File: src/rtl/serial_addsub_ctrl_pkg.sv
// Shared definitions for the bit-serial add/subtract controller:
// FSM state encoding, operating-mode constants and a counter sizing helper.
package addsub_pkg;

  typedef enum logic [1:0] {
    ST_IDLE = 2'd0,
    ST_RUN  = 2'd1,
    ST_FIN  = 2'd2
  } state_e;

  localparam logic MODE_ADD = 1'b0;
  localparam logic MODE_SUB = 1'b1;

  // Ceiling log2, used to size the bit counter (clog2(1) = 0).
  function automatic int clog2(input int value);
    int result;
    int rem;
    result = 0;
    rem    = value - 1;
    while (rem > 0) begin
      result = result + 1;
      rem    = rem >> 1;
    end
    return result;
  endfunction

endpackage

File: src/rtl/serial_addsub_ctrl_fa_cell.sv
// One-bit full adder cell time-shared by the serial controller.
// Built from two half adders; the two partial carries are ORed together.

module serial_ha (
  input  logic x,
  input  logic y,
  output logic s,
  output logic c
);
  assign s = x ^ y;
  assign c = x & y;
endmodule

module serial_fa_cell (
  input  logic x,
  input  logic y,
  input  logic cin,
  output logic s,
  output logic co
);
  logic p_s;
  logic g_lo_s;
  logic g_hi_s;

  serial_ha u_ha_lo (
    .x (x),
    .y (y),
    .s (p_s),
    .c (g_lo_s)
  );

  serial_ha u_ha_hi (
    .x (p_s),
    .y (cin),
    .s (s),
    .c (g_hi_s)
  );

  assign co = g_lo_s | g_hi_s;
endmodule

File: src/rtl/serial_addsub_ctrl.sv
// Bit-serial add/subtract controller. A single full adder cell is stepped
// across the operands LSB first, one bit per clock. Subtraction is done as
// a + ~b + 1 by inverting b at load time and seeding the carry with 1.
module serial_addsub_ctrl
  import addsub_pkg::*;
#(
  parameter int WIDTH = 8
) (
  input  logic             clk,
  input  logic             rst_n,
  input  logic             start,
  input  logic             sub,
  input  logic [WIDTH-1:0] a,
  input  logic [WIDTH-1:0] b,
  output logic             busy,
  output logic             done,
  output logic [WIDTH-1:0] sum,
  output logic             cout,
  output logic             ovf
);

  localparam int CNT_W = clog2(WIDTH) + 1;
  localparam logic [CNT_W-1:0] CNT_LAST = CNT_W'(WIDTH - 1);

  state_e           state_q, state_d;
  logic [WIDTH-1:0] ra_q, ra_d;
  logic [WIDTH-1:0] rb_q, rb_d;
  logic [WIDTH-1:0] rs_q, rs_d;
  logic             carry_q, carry_d;
  logic [CNT_W-1:0] cnt_q, cnt_d;
  logic             busy_q, busy_d;
  logic             done_q, done_d;
  logic [WIDTH-1:0] sum_q, sum_d;
  logic             cout_q, cout_d;
  logic             ovf_q, ovf_d;

  logic             fa_s;
  logic             fa_co;
  logic             last_bit_s;
  logic             c_msb_in_s;
  logic [WIDTH-1:0] rs_shift_s;

  serial_fa_cell u_fa (
    .x   (ra_q[0]),
    .y   (rb_q[0]),
    .cin (carry_q),
    .s   (fa_s),
    .co  (fa_co)
  );

  assign last_bit_s = (cnt_q == CNT_LAST);
  // On the last RUN cycle the carry flop still holds the carry into the MSB.
  assign c_msb_in_s = carry_q;
  assign rs_shift_s = {fa_s, rs_q[WIDTH-1:1]};

  // Next-state, datapath and registered-output logic.
  always_comb begin
    state_d = state_q;
    ra_d    = ra_q;
    rb_d    = rb_q;
    rs_d    = rs_q;
    carry_d = carry_q;
    cnt_d   = cnt_q;
    sum_d   = sum_q;
    cout_d  = cout_q;
    ovf_d   = ovf_q;
    case (state_q)
      ST_IDLE: begin
        if (start) begin
          state_d = ST_RUN;
          ra_d    = a;
          rb_d    = (sub == MODE_SUB) ? ~b : b;
          carry_d = sub;
          cnt_d   = '0;
        end else begin
          state_d = ST_IDLE;
        end
      end
      ST_RUN: begin
        rs_d    = rs_shift_s;
        ra_d    = {1'b0, ra_q[WIDTH-1:1]};
        rb_d    = {1'b0, rb_q[WIDTH-1:1]};
        carry_d = fa_co;
        cnt_d   = cnt_q + CNT_W'(1);
        if (last_bit_s) begin
          state_d = ST_FIN;
          sum_d   = rs_shift_s;
          cout_d  = fa_co;
          ovf_d   = c_msb_in_s ^ fa_co;
        end else begin
          state_d = ST_RUN;
        end
      end
      ST_FIN: begin
        state_d = ST_IDLE;
      end
      default: begin
        state_d = ST_IDLE;
      end
    endcase
    busy_d = (state_d == ST_RUN);
    done_d = (state_d == ST_FIN);
  end

  // FSM state register.
  always_ff @(posedge clk or negedge rst_n) begin
    if (!rst_n) begin
      state_q <= ST_IDLE;
    end else begin
      state_q <= state_d;
    end
  end

  // Shift registers, carry, bit counter and result/handshake registers.
  always_ff @(posedge clk or negedge rst_n) begin
    if (!rst_n) begin
      ra_q    <= '0;
      rb_q    <= '0;
      rs_q    <= '0;
      carry_q <= 1'b0;
      cnt_q   <= '0;
      busy_q  <= 1'b0;
      done_q  <= 1'b0;
      sum_q   <= '0;
      cout_q  <= 1'b0;
      ovf_q   <= 1'b0;
    end else begin
      ra_q    <= ra_d;
      rb_q    <= rb_d;
      rs_q    <= rs_d;
      carry_q <= carry_d;
      cnt_q   <= cnt_d;
      busy_q  <= busy_d;
      done_q  <= done_d;
      sum_q   <= sum_d;
      cout_q  <= cout_d;
      ovf_q   <= ovf_d;
    end
  end

  assign busy = busy_q;
  assign done = done_q;
  assign sum  = sum_q;
  assign cout = cout_q;
  assign ovf  = ovf_q;

endmodule

File: config.mk
export PLATFORM = ihp-sg13g2
export DESIGN_NAME = serial_addsub_ctrl
export DESIGN_NICKNAME = d
export VERILOG_FILES = /design/src/rtl/serial_addsub_ctrl_pkg.sv /design/src/rtl/serial_addsub_ctrl_fa_cell.sv /design/src/rtl/serial_addsub_ctrl.sv
export SDC_FILE = /design/constraint.sdc
export NUM_CORES = 1
export LEC_CHECK = 0
export BUFFER_PORTS_ARGS = -buffer_cell sg13g2_buf_4
export CAP_MARGIN = 0
export CORE_MARGIN = 20
export CORE_UTILIZATION = 50
export CTS_CLUSTER_SIZE = 5
export DETAILED_ROUTE_END_ITERATION = 10
export GPL_TIMING_DRIVEN = 0
export PLACE_DENSITY_LB_ADDON = 0.1
export SKIP_CTS_REPAIR_TIMING = 1
export SLEW_MARGIN = 20
export SYNTH_ARGS = -nofsm -noshare
export SYNTH_HDL_FRONTEND = slang
export SYNTH_SLANG_ARGS = --single-unit
File: constraint.sdc
create_clock -name clk -period 1.2 [get_ports clk]
set_clock_uncertainty 0.2 [all_clocks]
set_input_delay 0.06 -clock clk [delete_from_list [all_inputs] [get_ports clk]]
set_output_delay 0.06 -clock clk [all_outputs]
set_load 0.02 [all_outputs]
# == Word-level counts from Yosys, hierarchy flattened ==
# Index checks and enable logic that the tools add are counted.
# classes
n_eq_ne,5
reduce_logical,4
muxes,12
add_sub_neg,1
n_bitwise,7
# op_table
op,n
$pmux 8 s2,2
$mux 8,3
$not 8->8,1
$pmux 4 s2,1
$add 4x1->4 const B,1
$eq 2x1->1 const B,2
$eq 4x3->1 const B,1
$mux 4,1
$pmux 2 s2,1
$reduce_and 2->1,2
$xor 1x1->1,3
$and 1x1->1,2
$eq 2x2->1 const B,1
$logic_not 2->1,1
$mux 1,2
$mux 2,1
$ne 2x2->1 const B,1
$pmux 1 s2,1
$reduce_bool 2->1,1
$or 1x1->1,1
# totals
inputBits,20
word_cells,40
output_inout_bits,12
regBits,43

# == Depth between registers and ports, before layout ==
# Gate-level depths: netlist (run 1).
# logic_depth
word_depth,4
ltp_mapped,6
mapped_depth_nobuf,3

# == Modules after synthesis ==
# A second synthesis (run 1) with hierarchy kept.
# hier_totals
cells_unflattened,167
hier_area_um2,3374.1
# modules_own_cells
module,n_inst,cells_each,seq_area_each_um2,area_each_um2
serial_addsub_ctrl,1,162,1959.6,3317.9
serial_ha,2,2,0.0,23.6
serial_fa_cell,1,1,0.0,9.1

# == Worst setup path before layout (run 1) ==
# Ideal clock, no wire load.
# synth_timing
path_kind,flip-flop to flip-flop
startpoint,reg done (netlist name)
endpoint,reg cout_q (netlist: cout)
stages_incl_launch_ff,7
t_arrival_ps,912
setup_time_ps,122
required_ps,878
n_path_buf,3
setup_slack_ps,-34
period_less_slack_ps,1234
cell_sequence,dfrbpq_1 buf_8 nand2b_1 buf_4 nor3_2 buf_8 mux2_1
# synth_rtl
item,line_no,source
to (signal assigned),serial_addsub_ctrl.sv:136,cout_q <= cout_d;
to (decl),serial_addsub_ctrl.sv:34,"logic cout_q, cout_d;"

# == Final worst setup path (run 1) ==
# layout_timing
startpoint,in start
endpoint,reg ra_q[4]
# layout_between
elab_chain_cells,2
# layout_lines
item,line_no,source
from (decl),serial_addsub_ctrl.sv:11,"input logic start,"
$ne 2x2->1 (no source line),-,
$reduce_and 2->1 (no source line),-,
to (signal assigned),serial_addsub_ctrl.sv:128,ra_q <= ra_d;
to (decl),serial_addsub_ctrl.sv:26,"logic [WIDTH-1:0] ra_q, ra_d;"
# No other way between the ends.
# A chain may end at the register's enable or synchronous reset.

==> impl_metrics.py, run 1 <==
metrics = {
    "outcome": {
        "status": "finished with violations",
        "violations": "setup timing",
    },
    "route": {
        "antenna_left": 0,
        "drt_wl_total_mm": 6.85,
        "wl_metal4_um": 108,
        "wl_metal2_mm": 3.94,
        "drc": 0,
        "metal3_length_mm": 2.80,
        "wl_per_cell_um": 27.2,
        "num_vias": 1530,
        "drt_iter0_drc": 74,
        "vias_per_cell": 6.07,
        "firstDrtPassIters": 4,
    },
    "critical_path": {
        "crit_arrival_ns": 1.14,
        "crit_start": "start",
        "rr_endpoint": "sum[0]$_DFFE_PN0P_",
        "worstSetupStartpointType": "input pin",
        "critPathCaptureType": "register",
        "cp_max_fo": 8,
        "worstPathRequired_ns": 1.09,
        "ff2ff_path_depth": 7,
        "r2r_slack_ns": -0.05,
        "timing.rr.start": "done$_DFF_PN0_",
        "critPathKind": "input pin to register",
    },
    "run": {
        "cap_viol_max_count": 0,
    },
    "sta": {
        "drv_fanout": 0,
        "period_minus_slack_ns": 1.25,
        "setup_ws_ns": -0.0510,
        "period_share_pct": 104,
        "tns_ns": -0.412,
        "max_freq_mhz": 799,
        "hold-worst-slack_ns": 0.0308,
        "drv_slew": 0,
        "setup_violations": 14,
        "rsz0062_at_grt": "yes",
        "hold_viol": 0,
        "tightest_slew_ns": 0.321,
        "slew_headroom_pct": 87.2,
    },
    "finish": {
        "drive_gt1_share_pct": 23.4,
        "multi_input_area_mm2": 0.00127,
        "layout_common_cells": "41 x buf_4, 38 x dfrbpq_1, 35 x o21ai_1",
        "nFillCells": 248,
        "n_antenna_cell": 0,
        "final_common_cell": "buf_4",
        "seqCellArea_mm2": 0.00196,
        "nets": 267,
        "stdcell_area_mm2": 0.00463,
        "area_growth_syn_to_layout_pct": 37.8,
        "fin_cells": 252,
    },
    "global_routing": {
        "grtUsageTotal_pct": 6.00,
        "grt_max_degree": 9,
        "grt_pass1_wl_mm": 9.66,
        "grt_util_metal4_pct": 0.0976,
        "busiest_layer": "Metal2",
        "gr-total-overflow": 0,
        "grt_pass1_vias": 1508,
        "metal2_usage_pct": 15.1,
        "grt_use_metal3_pct": 9.48,
        "antenna_found_initial": 0,
    },
    "floorplan": {
        "tap_cells": 0,
        "start_util_pct": 54.5,
        "die_h_um": 122,
        "core_area_mm2": 0.00617,
        "rows": 20,
        "die_w_um": 122,
        "pin_count": 32,
        "die-area_mm2": 0.0149,
    },
    "worst_hold_path": {
        "min_to": "rb_q[0]$_DFFE_PN0P_",
        "hold_depth": 4,
        "holdCritPathClass": "input pin to register",
        "min_from": "start",
    },
    "power_and_ir_drop": {
        "p_leak_nw": 141,
        "vdd_ir_drop_max_uv": 6450,
        "powerDensity_mw_per_mm2": 1090,
    },
    "place": {
        "dpl.hpwl_mm": 4.65,
        "place.gp.congestion": 0.496,
        "io_buffers": 30,
        "placed_area_mm2": 0.00392,
        "dp_cells": 209,
    },
    "yosys": {
        "ys_ff_latch": 40,
        "syn_area_mm2": 0.00336,
        "synth_area_leaders": "dfrbpq_1 58%, mux2_1 10%, o21ai_1 9.4%",
        "synth_cell_type_count": 22,
        "yosys.area.top_type": "dfrbpq_1",
        "yosys_warnings": 1,
        "synth.avg_cell_area_um2": 20.6,
        "syn-num-nets": 183,
        "synth_cells": 163,
        "synth_top_area_share_pct": 58.3,
        "synthFlopType": "dfrbpq_1",
        "seq_area_frac_synth_pct": 58.3,
    },
    "cts": {
        "clockBufferDepth": 2,
        "cts.sinks": 40,
        "htree_levels": 3,
        "cts_made_buffers": 9,
        "cts-root-buf": "buf_4",
        "insertion_delay_ns": 0.22,
        "clk_pin_slew_ns": 0.05,
        "cts_tree": "built",
    },
}
==> worst max path at each step <==
stage	slack (ns)	depth (start not counted)	endpoint
after detailed placement	-0.47	8	sum[0]$_DFFE_PN0P_
final	-0.05	7	ra_q[4]$_DFFE_PN0P_
after CTS	-0.49	8	sum[0]$_DFFE_PN0P_
after global routing	-0.08	7	sum[0]$_DFFE_PN0P_
after global placement	-0.05	6	sum[6]$_DFFE_PN0P_
after floorplan	-0.02	6	cout$_DFFE_PN0P_
==> cell usage after synthesis (3+ instances only) <==
library cell	instances
inv_1	4
mux2_1	19
nand2_1	3
nand2b_1	3
nor2_1	3
xor2_1	8
nand3b_1	4
o21ai_1	35
dfrbpq_1	40
a22oi_1	20
buf_1	8
==> cells by family (layout without fill, tap and decap cells) <==
kind of cell	after synthesis	after routing	synth area share, %
compound gates	56	56	16.2
flops	40	40	58.3
mux	19	19	10.3
simple gates	23	23	6.75
xor+xnor	10	10	4.32
buf+inv	15	104	4.21
==> per-layer routing <==
layer | vias to the layer above | part of all wire [%]
Metal1 | 802 | -
Metal2 | 705 | 58
Metal3 | 23 | 41
Metal4 | 0 | 1.6
Metal5 | - | 0
==> layout make-up <==
cell class / instances / share of cell area (%)
sequential: 40 / 42.4
multi-input combinational: 108 / 27.4
timing repair buffer: 74 / 23.5
clock buffer: 16 / 3.92
buffer: 10 / 2.35
inverter: 4 / 0.470
==> critical path: stages <==
cell and delay (ns):
buf_4 0.06, dlygate4sd3_1 0.40, nor2_2 0.17, buf_1 0.14, buf_2 0.15, o21ai_1 0.08
o21ai_1 0.07
==> registers in the layout, summed over array words and instances, names as in the netlist <==
| name | flops |
|---|---|
| ovf | 1 |
| c_msb_in_s | 1 |
| rb_q | 8 |
| cnt_q | 4 |
| done | 1 |
| cout | 1 |
| busy | 1 |
| sum | 8 |
| ra_q | 8 |
| rs_q | 7 |
==> stage by stage <==
step / power (mW) / setup slack, ns / utilization (%)
floorplan: 3.64 / -0.0183 / -
global placement: 4.06 / -0.0521 / 61.6
detailed placement: 4.15 / -0.470 / 63.5
CTS: 4.79 / -0.489 / 66.4
global route: 5.26 / -0.0847 / 75.1
finish: 5.03 / -0.0510 / 75.1
==> power breakdown <==
| group | switching [mW] | total, mW | internal [mW] |
|---|---|---|---|
| Combinational | 0.641 | 1.53 | 0.886 |
| Sequential | 0.272 | 2.85 | 2.58 |
| Clock | 0.306 | 0.647 | 0.340 |
(Power assumes the default switching activity.)
==> inputs of run 2 (changes only) <==
--- a/config.mk
+++ b/config.mk
@@ -8,7 +8,8 @@
 export BUFFER_PORTS_ARGS = -buffer_cell sg13g2_buf_4
 export CAP_MARGIN = 0
 export CORE_MARGIN = 20
-export CORE_UTILIZATION = 50
+export CORE_UTILIZATION = 55
+export CTS_BUF_LIST = sg13g2_buf_4 sg13g2_buf_8
 export CTS_CLUSTER_SIZE = 5
 export DETAILED_ROUTE_END_ITERATION = 10
 export GPL_TIMING_DRIVEN = 0
@@ -17,4 +18,5 @@
 export SLEW_MARGIN = 20
 export SYNTH_ARGS = -nofsm -noshare
 export SYNTH_HDL_FRONTEND = slang
+export SYNTH_HIERARCHICAL = 1
 export SYNTH_SLANG_ARGS = --single-unit
==> constraint.sdc (replaced) <==
create_clock -name clk -period 1.43 [get_ports clk]
set_clock_uncertainty 0.2 [all_clocks]
set_input_delay 0.0715 -clock clk [delete_from_list [all_inputs] [get_ports clk]]
set_output_delay 0.0715 -clock clk [all_outputs]
set_load 0.02 [all_outputs]
==> run 2 against run 1 <==
  * The flow now finishes without violations
  * Flip-flop and latch count unchanged
  * Global-route usage up 0.26 points
  * Total power is 18% lower
  * Register-to-register slack improved by 0.10 ns
  * Setup slack improved by 0.10 ns
  * Count of clock-buffer cells in the layout shrank 7
  * Synthesized cell count increased by 2.5%
  * Critical path depth up 1
  * Core utilization is 0.31 points higher
  * Routed wire length decreased by 8.9%
  * Hold slack better by 0.073 ns
  * Non-clock buffer count fell by 7
  * Critical path type is now register to register
  * Largest cell class unchanged
==> impl_metrics.py, run 2 <==
metrics = {
    "outcome": {
        "status": "finished, final reports clean",
    },
    "sta": {
        "hold_viol": 0,
        "period_share_pct": 96.4,
        "drv_slew": 0,
        "setup_violations": 0,
        "slew_headroom_pct": 86.4,
        "period_minus_slack_ns": 1.38,
        "drv_fanout": 0,
        "tightest_slew_ns": 0.340,
        "max_freq_mhz": 726,
        "setup_ws_ns": 0.0519,
    },
    "critical_path": {
        "critPathKind": "register to register",
        "worstPathRequired_ns": 1.34,
        "critPathCaptureType": "register",
        "worstSetupStartpointType": "register",
        "cp_max_fo": 8,
        "ff2ff_path_depth": 8,
        "crit_arrival_ns": 1.29,
    },
    "floorplan": {
        "die_h_um": 118,
        "tap_cells": 0,
        "rows": 20,
        "core_area_mm2": 0.00588,
        "die-area_mm2": 0.0140,
        "pin_count": 32,
        "start_util_pct": 57.4,
        "die_w_um": 118,
    },
    "cts": {
        "clockBufferDepth": 2,
        "clk_pin_slew_ns": 0.04,
        "cts-root-buf": "buf_4",
        "cts_tree": "built",
        "cts_made_buffers": 9,
        "insertion_delay_ns": 0.22,
        "htree_levels": 3,
        "cts.sinks": 40,
    },
    "route": {
        "wl_per_cell_um": 25.7,
        "wl_metal4_um": 154,
        "firstDrtPassIters": 4,
        "wl_metal2_mm": 3.54,
        "drt_wl_total_mm": 6.24,
        "drt_iter0_drc": 98,
        "antenna_left": 0,
        "drc": 0,
        "metal3_length_mm": 2.55,
        "vias_per_cell": 6.13,
        "num_vias": 1490,
    },
    "place": {
        "place.gp.congestion": 0.513,
        "io_buffers": 30,
        "dpl.hpwl_mm": 4.46,
        "place_ws_ns": -0.213,
    },
    "global_routing": {
        "grt_max_degree": 9,
        "antenna_found_initial": 0,
        "grtUsageTotal_pct": 6.26,
        "gr-total-overflow": 0,
        "grt_pass1_wl_mm": 9.60,
        "grt_pass1_vias": 1567,
    },
    "yosys": {
        "synth_most_common_cell": "dfrbpq_1",
        "syn_area_mm2": 0.00337,
        "synth_cells": 167,
        "ys_ff_latch": 40,
        "synth_cell_type_count": 20,
        "synth_area_leaders": "dfrbpq_1 58%, mux2_1 11%, o21ai_1 7.3%",
        "seq_area_frac_synth_pct": 58.1,
        "yosys.area.top_type": "dfrbpq_1",
        "synthFlopType": "dfrbpq_1",
        "yosys_warnings": 6,
        "synth.avg_cell_area_um2": 20.2,
        "syn-num-nets": 187,
        "ys_top_cells_by_count": "40 x dfrbpq_1, 27 x o21ai_1, 20 x mux2_1, 17 x a22oi_1, 11 x xor2_1",
        "synth_top_area_share_pct": 58.1,
    },
    "finish": {
        "area_growth_syn_to_layout_pct": 31.3,
        "n_antenna_cell": 0,
        "layout_common_cells": "40 x buf_4, 39 x dfrbpq_1, 27 x o21ai_1",
        "final_common_cell": "buf_4",
        "nets": 265,
        "drive_gt1_share_pct": 21.0,
    },
    "power_and_ir_drop": {
        "p_int_mw": 3.15,
        "powerDensity_mw_per_mm2": 936,
        "p_seq_share_pct": 58.3,
        "power.share.switching_pct": 24.0,
        "p_total_mw": 4.15,
        "vdd_ir_drop_max_uv": 8090,
        "clkPwrFrac_pct": 11.2,
        "power.switching_uw": 994,
        "p_leak_nw": 129,
        "p_comb_share_pct": 30.5,
    },
    "worst_hold_path": {
        "hold_depth": 2,
        "holdCritPathClass": "register to register",
    },
    "run": {
        "cap_viol_max_count": 0,
    },
}
-- run 2: cell types whose count changed in the layout (fill, tap and decap cells not counted), sizes merged, moves of 3 or more --
cell / before / now
buf: 81 / 66
o21ai: 35 / 27
inv: 4 / 9
nand2b: 3 / 8
nand3: 2 / 7
a22oi: 20 / 17
nand3b: 4 / 1
xor2: 8 / 11
-- run 2: power by group through the flow --
stage	sequential [mW]	clock, mW	combinational [mW]
floorplan	2.45	0	0.724
CTS	2.42	0.476	1.19
detailed placement	2.43	0	1.18
finish	2.42	0.465	1.26
global route	2.45	0.516	1.38
global placement	2.41	0	1.12
-- run 2: layout make-up --
class	count	area (µm²)
plain buffers	10	125
repair buffers	67	913
multi-input cells	108	1250
fillers	244	1450
clock buffers	9	131
inverters	9	49.0
flip-flops and latches	40	1960
-- run 2: worst max-delay path, stage by stage, from the launching register on --
cell      delay (ns)
dfrbpq_2        0.20
buf_8           0.08
buf_4           0.09
nand2b_1        0.11
buf_8           0.10
nor3_2          0.12
buf_8           0.11
buf_1           0.09
mux2_1          0.17
-- run 2: logic make-up (layout without fill, tap and decap cells) --
group	count (synthesis)	in the layout	synth area share (%)
multiplexers	20	20	10.8
AND/OR/NAND/NOR	33	33	8.82
buffers and inverters	19	95	4.89
AO/OA/AOI/OAI	44	44	12.7
flip-flops	40	40	58.1
XOR/XNOR	11	11	4.73
-- run 2: final timing paths --
| path | slack, ns | from | endpoint |
|---|---|---|---|
| worst min-delay path | 0.10 | rb_q[4]$_DFFE_PN0P_ | rb_q[4]$_DFFE_PN0P_ |
| min in group asynchronous | 0.33 | rst_n | rb_q[5]$_DFFE_PN0P_ |
| worst min register to register | 0.10 | rb_q[4]$_DFFE_PN0P_ | rb_q[4]$_DFFE_PN0P_ |
| max in group asynchronous | 0.13 | rst_n | ra_q[7]$_DFFE_PN0P_ |
| worst max register to register | 0.05 | done$_DFF_PN0_ | cout$_DFFE_PN0P_ |
| worst max-delay path | 0.05 | done$_DFF_PN0_ | cout$_DFFE_PN0P_ |
-- run 2: through the flow --
stage,setup TNS (ns),util (%),cell area [µm²],hold slack [ns],instances
2_1_floorplan,0,-,3370,-0.0315,167
4_1_cts,-1.58,68.9,4050,-0.184,221
3_3_place_gp,0,64.8,3810,0.0533,197
6_report,0,75.4,4430,0.104,243
3_5_place_dp,-1.43,66.7,3920,0.0531,212
5_1_grt,-0.00348,75.4,4430,0.117,243
-- run 2: routing by layer --
metal,global-route usage [%],vias up,share of wire (%)
Metal1,-,774,-
Metal2,16.1,687,57
Metal3,9.78,29,41
Metal4,0,0,2.5
Metal5,0,-,0
==> inputs of run 3 (changes only) <==
--- a/config.mk
+++ b/config.mk
@@ -5,6 +5,7 @@
 export SDC_FILE = /design/constraint.sdc
 export NUM_CORES = 1
 export LEC_CHECK = 0
+export ABC_AREA = 1
 export BUFFER_PORTS_ARGS = -buffer_cell sg13g2_buf_4
 export CAP_MARGIN = 0
 export CORE_MARGIN = 20
@@ -15,7 +16,6 @@
 export GPL_TIMING_DRIVEN = 0
 export PLACE_DENSITY_LB_ADDON = 0.1
 export SKIP_CTS_REPAIR_TIMING = 1
-export SLEW_MARGIN = 20
 export SYNTH_ARGS = -nofsm -noshare
 export SYNTH_HDL_FRONTEND = slang
 export SYNTH_HIERARCHICAL = 1
==> run 3 against run 2 <==
  * Clock power grew 2%
  * Synthesized cell count grew 22%
  * Critical path type unchanged
  * Non-clock buffer count decreased by 1
==> impl_metrics.py, run 3 <==
metrics = {
    "critical_path": {
        "timing.rr.start": "busy$_DFF_PN0_",
        "worstPathRequired_ns": 1.33,
        "worstSetupStartpointType": "register",
        "critPathKind": "register to register",
        "cp_slowest_stage_delay_ns": 0.23,
        "crit_start": "busy$_DFF_PN0_",
        "critPathCaptureType": "register",
        "path_buf_inv": 4,
        "path_cells": "nand2_2 -> inv_4 -> buf_2 -> nand3_1 -> buf_4 -> buf_2 -> nand2_1 -> nand2_1",
        "cp_top_family": "buffers and inverters",
        "crit_arrival_ns": 1.25,
        "cp_max_fo": 8,
        "cp_slowest_cell": "dfrbpq_1",
    },
    "cts": {
        "insertion_delay_ns": 0.22,
        "cts-root-buf": "buf_4",
        "cts_tree": "built",
        "clk_pin_slew_ns": 0.04,
        "htree_levels": 3,
        "clockBufferDepth": 2,
        "cts.sinks": 40,
        "cts_made_buffers": 9,
    },
    "floorplan": {
        "die-area_mm2": 0.0139,
        "die_h_um": 118,
        "core_area_mm2": 0.00555,
        "die_w_um": 118,
        "tap_cells": 0,
        "rows": 19,
        "pin_count": 32,
        "start_util_pct": 60.0,
    },
    "yosys": {
        "syn_area_mm2": 0.00333,
        "synthFlopType": "dfrbpq_1",
        "ys_top_cells_by_count": "77 x nand2_1, 40 x dfrbpq_1, 26 x nand3_1, 10 x inv_1, 10 x xor2_1",
        "synth_comb_area_leader": "simple AND/OR/NAND/NOR gates",
        "synth.avg_cell_area_um2": 16.3,
        "syn-num-nets": 224,
        "seq_area_frac_synth_pct": 58.9,
        "synth_top_area_share_pct": 58.9,
        "synthSimpleGateAreaFrac_pct": 27.3,
        "muxShareOfSynthArea_pct": 0.545,
        "ys_ff_latch": 40,
        "synth_area_leaders": "dfrbpq_1 59%, nand2_1 17%, nand3_1 7.1%",
        "synth_compound_area_share_pct": 3.54,
        "synth_cell_type_count": 19,
        "synth_most_common_cell": "nand2_1",
        "yosys_warnings": 6,
        "yosys.area.top_type": "dfrbpq_1",
        "synth_cells": 204,
        "synthXorXnorAreaFrac_pct": 4.80,
    },
    "global_routing": {
        "grt_pass1_wl_mm": 9.57,
        "antenna_found_initial": 0,
        "grt_use_metal3_pct": 9.32,
        "grt_pass1_vias": 1556,
        "grt_max_degree": 9,
        "busiest_layer": "Metal2",
        "metal2_usage_pct": 16.5,
        "gr-total-overflow": 0,
        "grt_util_metal4_pct": 0,
        "grtUsageTotal_pct": 6.21,
    },
    "power_and_ir_drop": {
        "p_total_mw": 3.90,
        "vdd_ir_drop_max_uv": 7320,
        "p_leak_nw": 108,
        "powerDensity_mw_per_mm2": 899,
    },
    "sta": {
        "tightest_slew_ns": 0.238,
        "drv_fanout": 0,
        "tns_ns": 0,
        "period_minus_slack_ns": 1.34,
        "period_share_pct": 93.9,
        "hold_viol": 0,
        "setup_violations": 0,
        "slew_headroom_pct": 90.5,
        "drv_slew": 0,
        "max_freq_mhz": 745,
    },
    "finish": {
        "final_common_cell": "nand2_1",
        "nets": 303,
        "nFillCells": 228,
        "layout_common_cells": "77 x nand2_1, 40 x buf_4, 40 x dfrbpq_1",
        "drive_gt1_share_pct": 19.9,
        "area_growth_syn_to_layout_pct": 30.4,
        "n_antenna_cell": 0,
    },
    "place": {
        "dpl.hpwl_mm": 4.63,
        "io_buffers": 30,
        "place.gp.congestion": 0.498,
    },
    "outcome": {
        "status": "finished, final reports clean",
    },
    "route": {
        "wl_metal4_um": 142,
        "drc": 0,
        "drt_iter0_drc": 66,
        "wl_per_cell_um": 22.1,
        "vias_per_cell": 5.68,
        "num_vias": 1597,
        "wl_metal2_mm": 3.48,
        "drt_wl_total_mm": 6.21,
        "firstDrtPassIters": 4,
        "metal3_length_mm": 2.58,
        "antenna_left": 0,
    },
    "worst_hold_path": {
        "holdCritPathClass": "input pin to register",
        "min_from": "start",
    },
    "run": {
        "cap_viol_max_count": 0,
    },
}
[run 3: area by class of cell]
type                    instances  area [µm²]  area share (%)
flip-flops and latches         40        1960            45.1
multi-input cells             141        1200            27.7
repair buffers                 68         882            20.3
clock buffers                   9         131            3.01
inverters                      15        94.3            2.17
plain buffers                   8        70.8            1.63
[run 3: worst register-to-register path: cells and delay by family, from the launching register on]
kind | cells | stage delay, ns
buf+inv | 4 | 0.41
simple gates | 4 | 0.39
flops | 1 | 0.23
[run 3: cell families (layout without fill, tap and decap cells)]
family,Yosys count,after routing
AND/OR/NAND/NOR,116,116
buffers and inverters,23,100
AO/OA/AOI/OAI,13,13
flip-flops,40,40
XOR/XNOR,11,11
multiplexers,1,1
[run 3: per-stage QoR]
stage	util, %	std cells	hold slack [ns]	area [µm²]	setup slack (ns)
CTS	72.3	259	-0.166	4010	-0.0919
global route	78.2	281	0.0143	4340	-0.0245
global placement	67.8	234	0.0410	3760	0.268
detailed placement	69.9	250	0.0656	3880	-0.0641
floorplan	-	204	-0.0315	3330	0.347
finish	78.2	281	0.0143	4340	0.0871
[run 3: where the power goes]
group	internal, mW	total (mW)	switching [mW]
Clock	0.231	0.472	0.241
Combinational	0.493	1.10	0.604
Sequential	2.16	2.33	0.170
[run 3: worst paths after layout]
kind                                        end  slack (ns)  cells after the start
min reg2reg                  sum[3]$_DFFE_PN0P_        0.09                      2
min in group asynchronous   ra_q[6]$_DFFE_PN0P_        0.36                      3
max reg2reg                  sum[5]$_DFFE_PN0P_        0.09                      8
max in group asynchronous   rs_q[4]$_DFFE_PN0P_        0.27                      4
min                        cnt_q[0]$_DFFE_PN0P_        0.01                      4
max                          sum[5]$_DFFE_PN0P_        0.09                      8
[run 3: per-layer routing]
layer / part of all wire [%] / vias up
Metal1: - / 829
Metal2: 56 / 740
Metal3: 42 / 28
Metal4: 2.3 / 0
Metal5: 0 / -
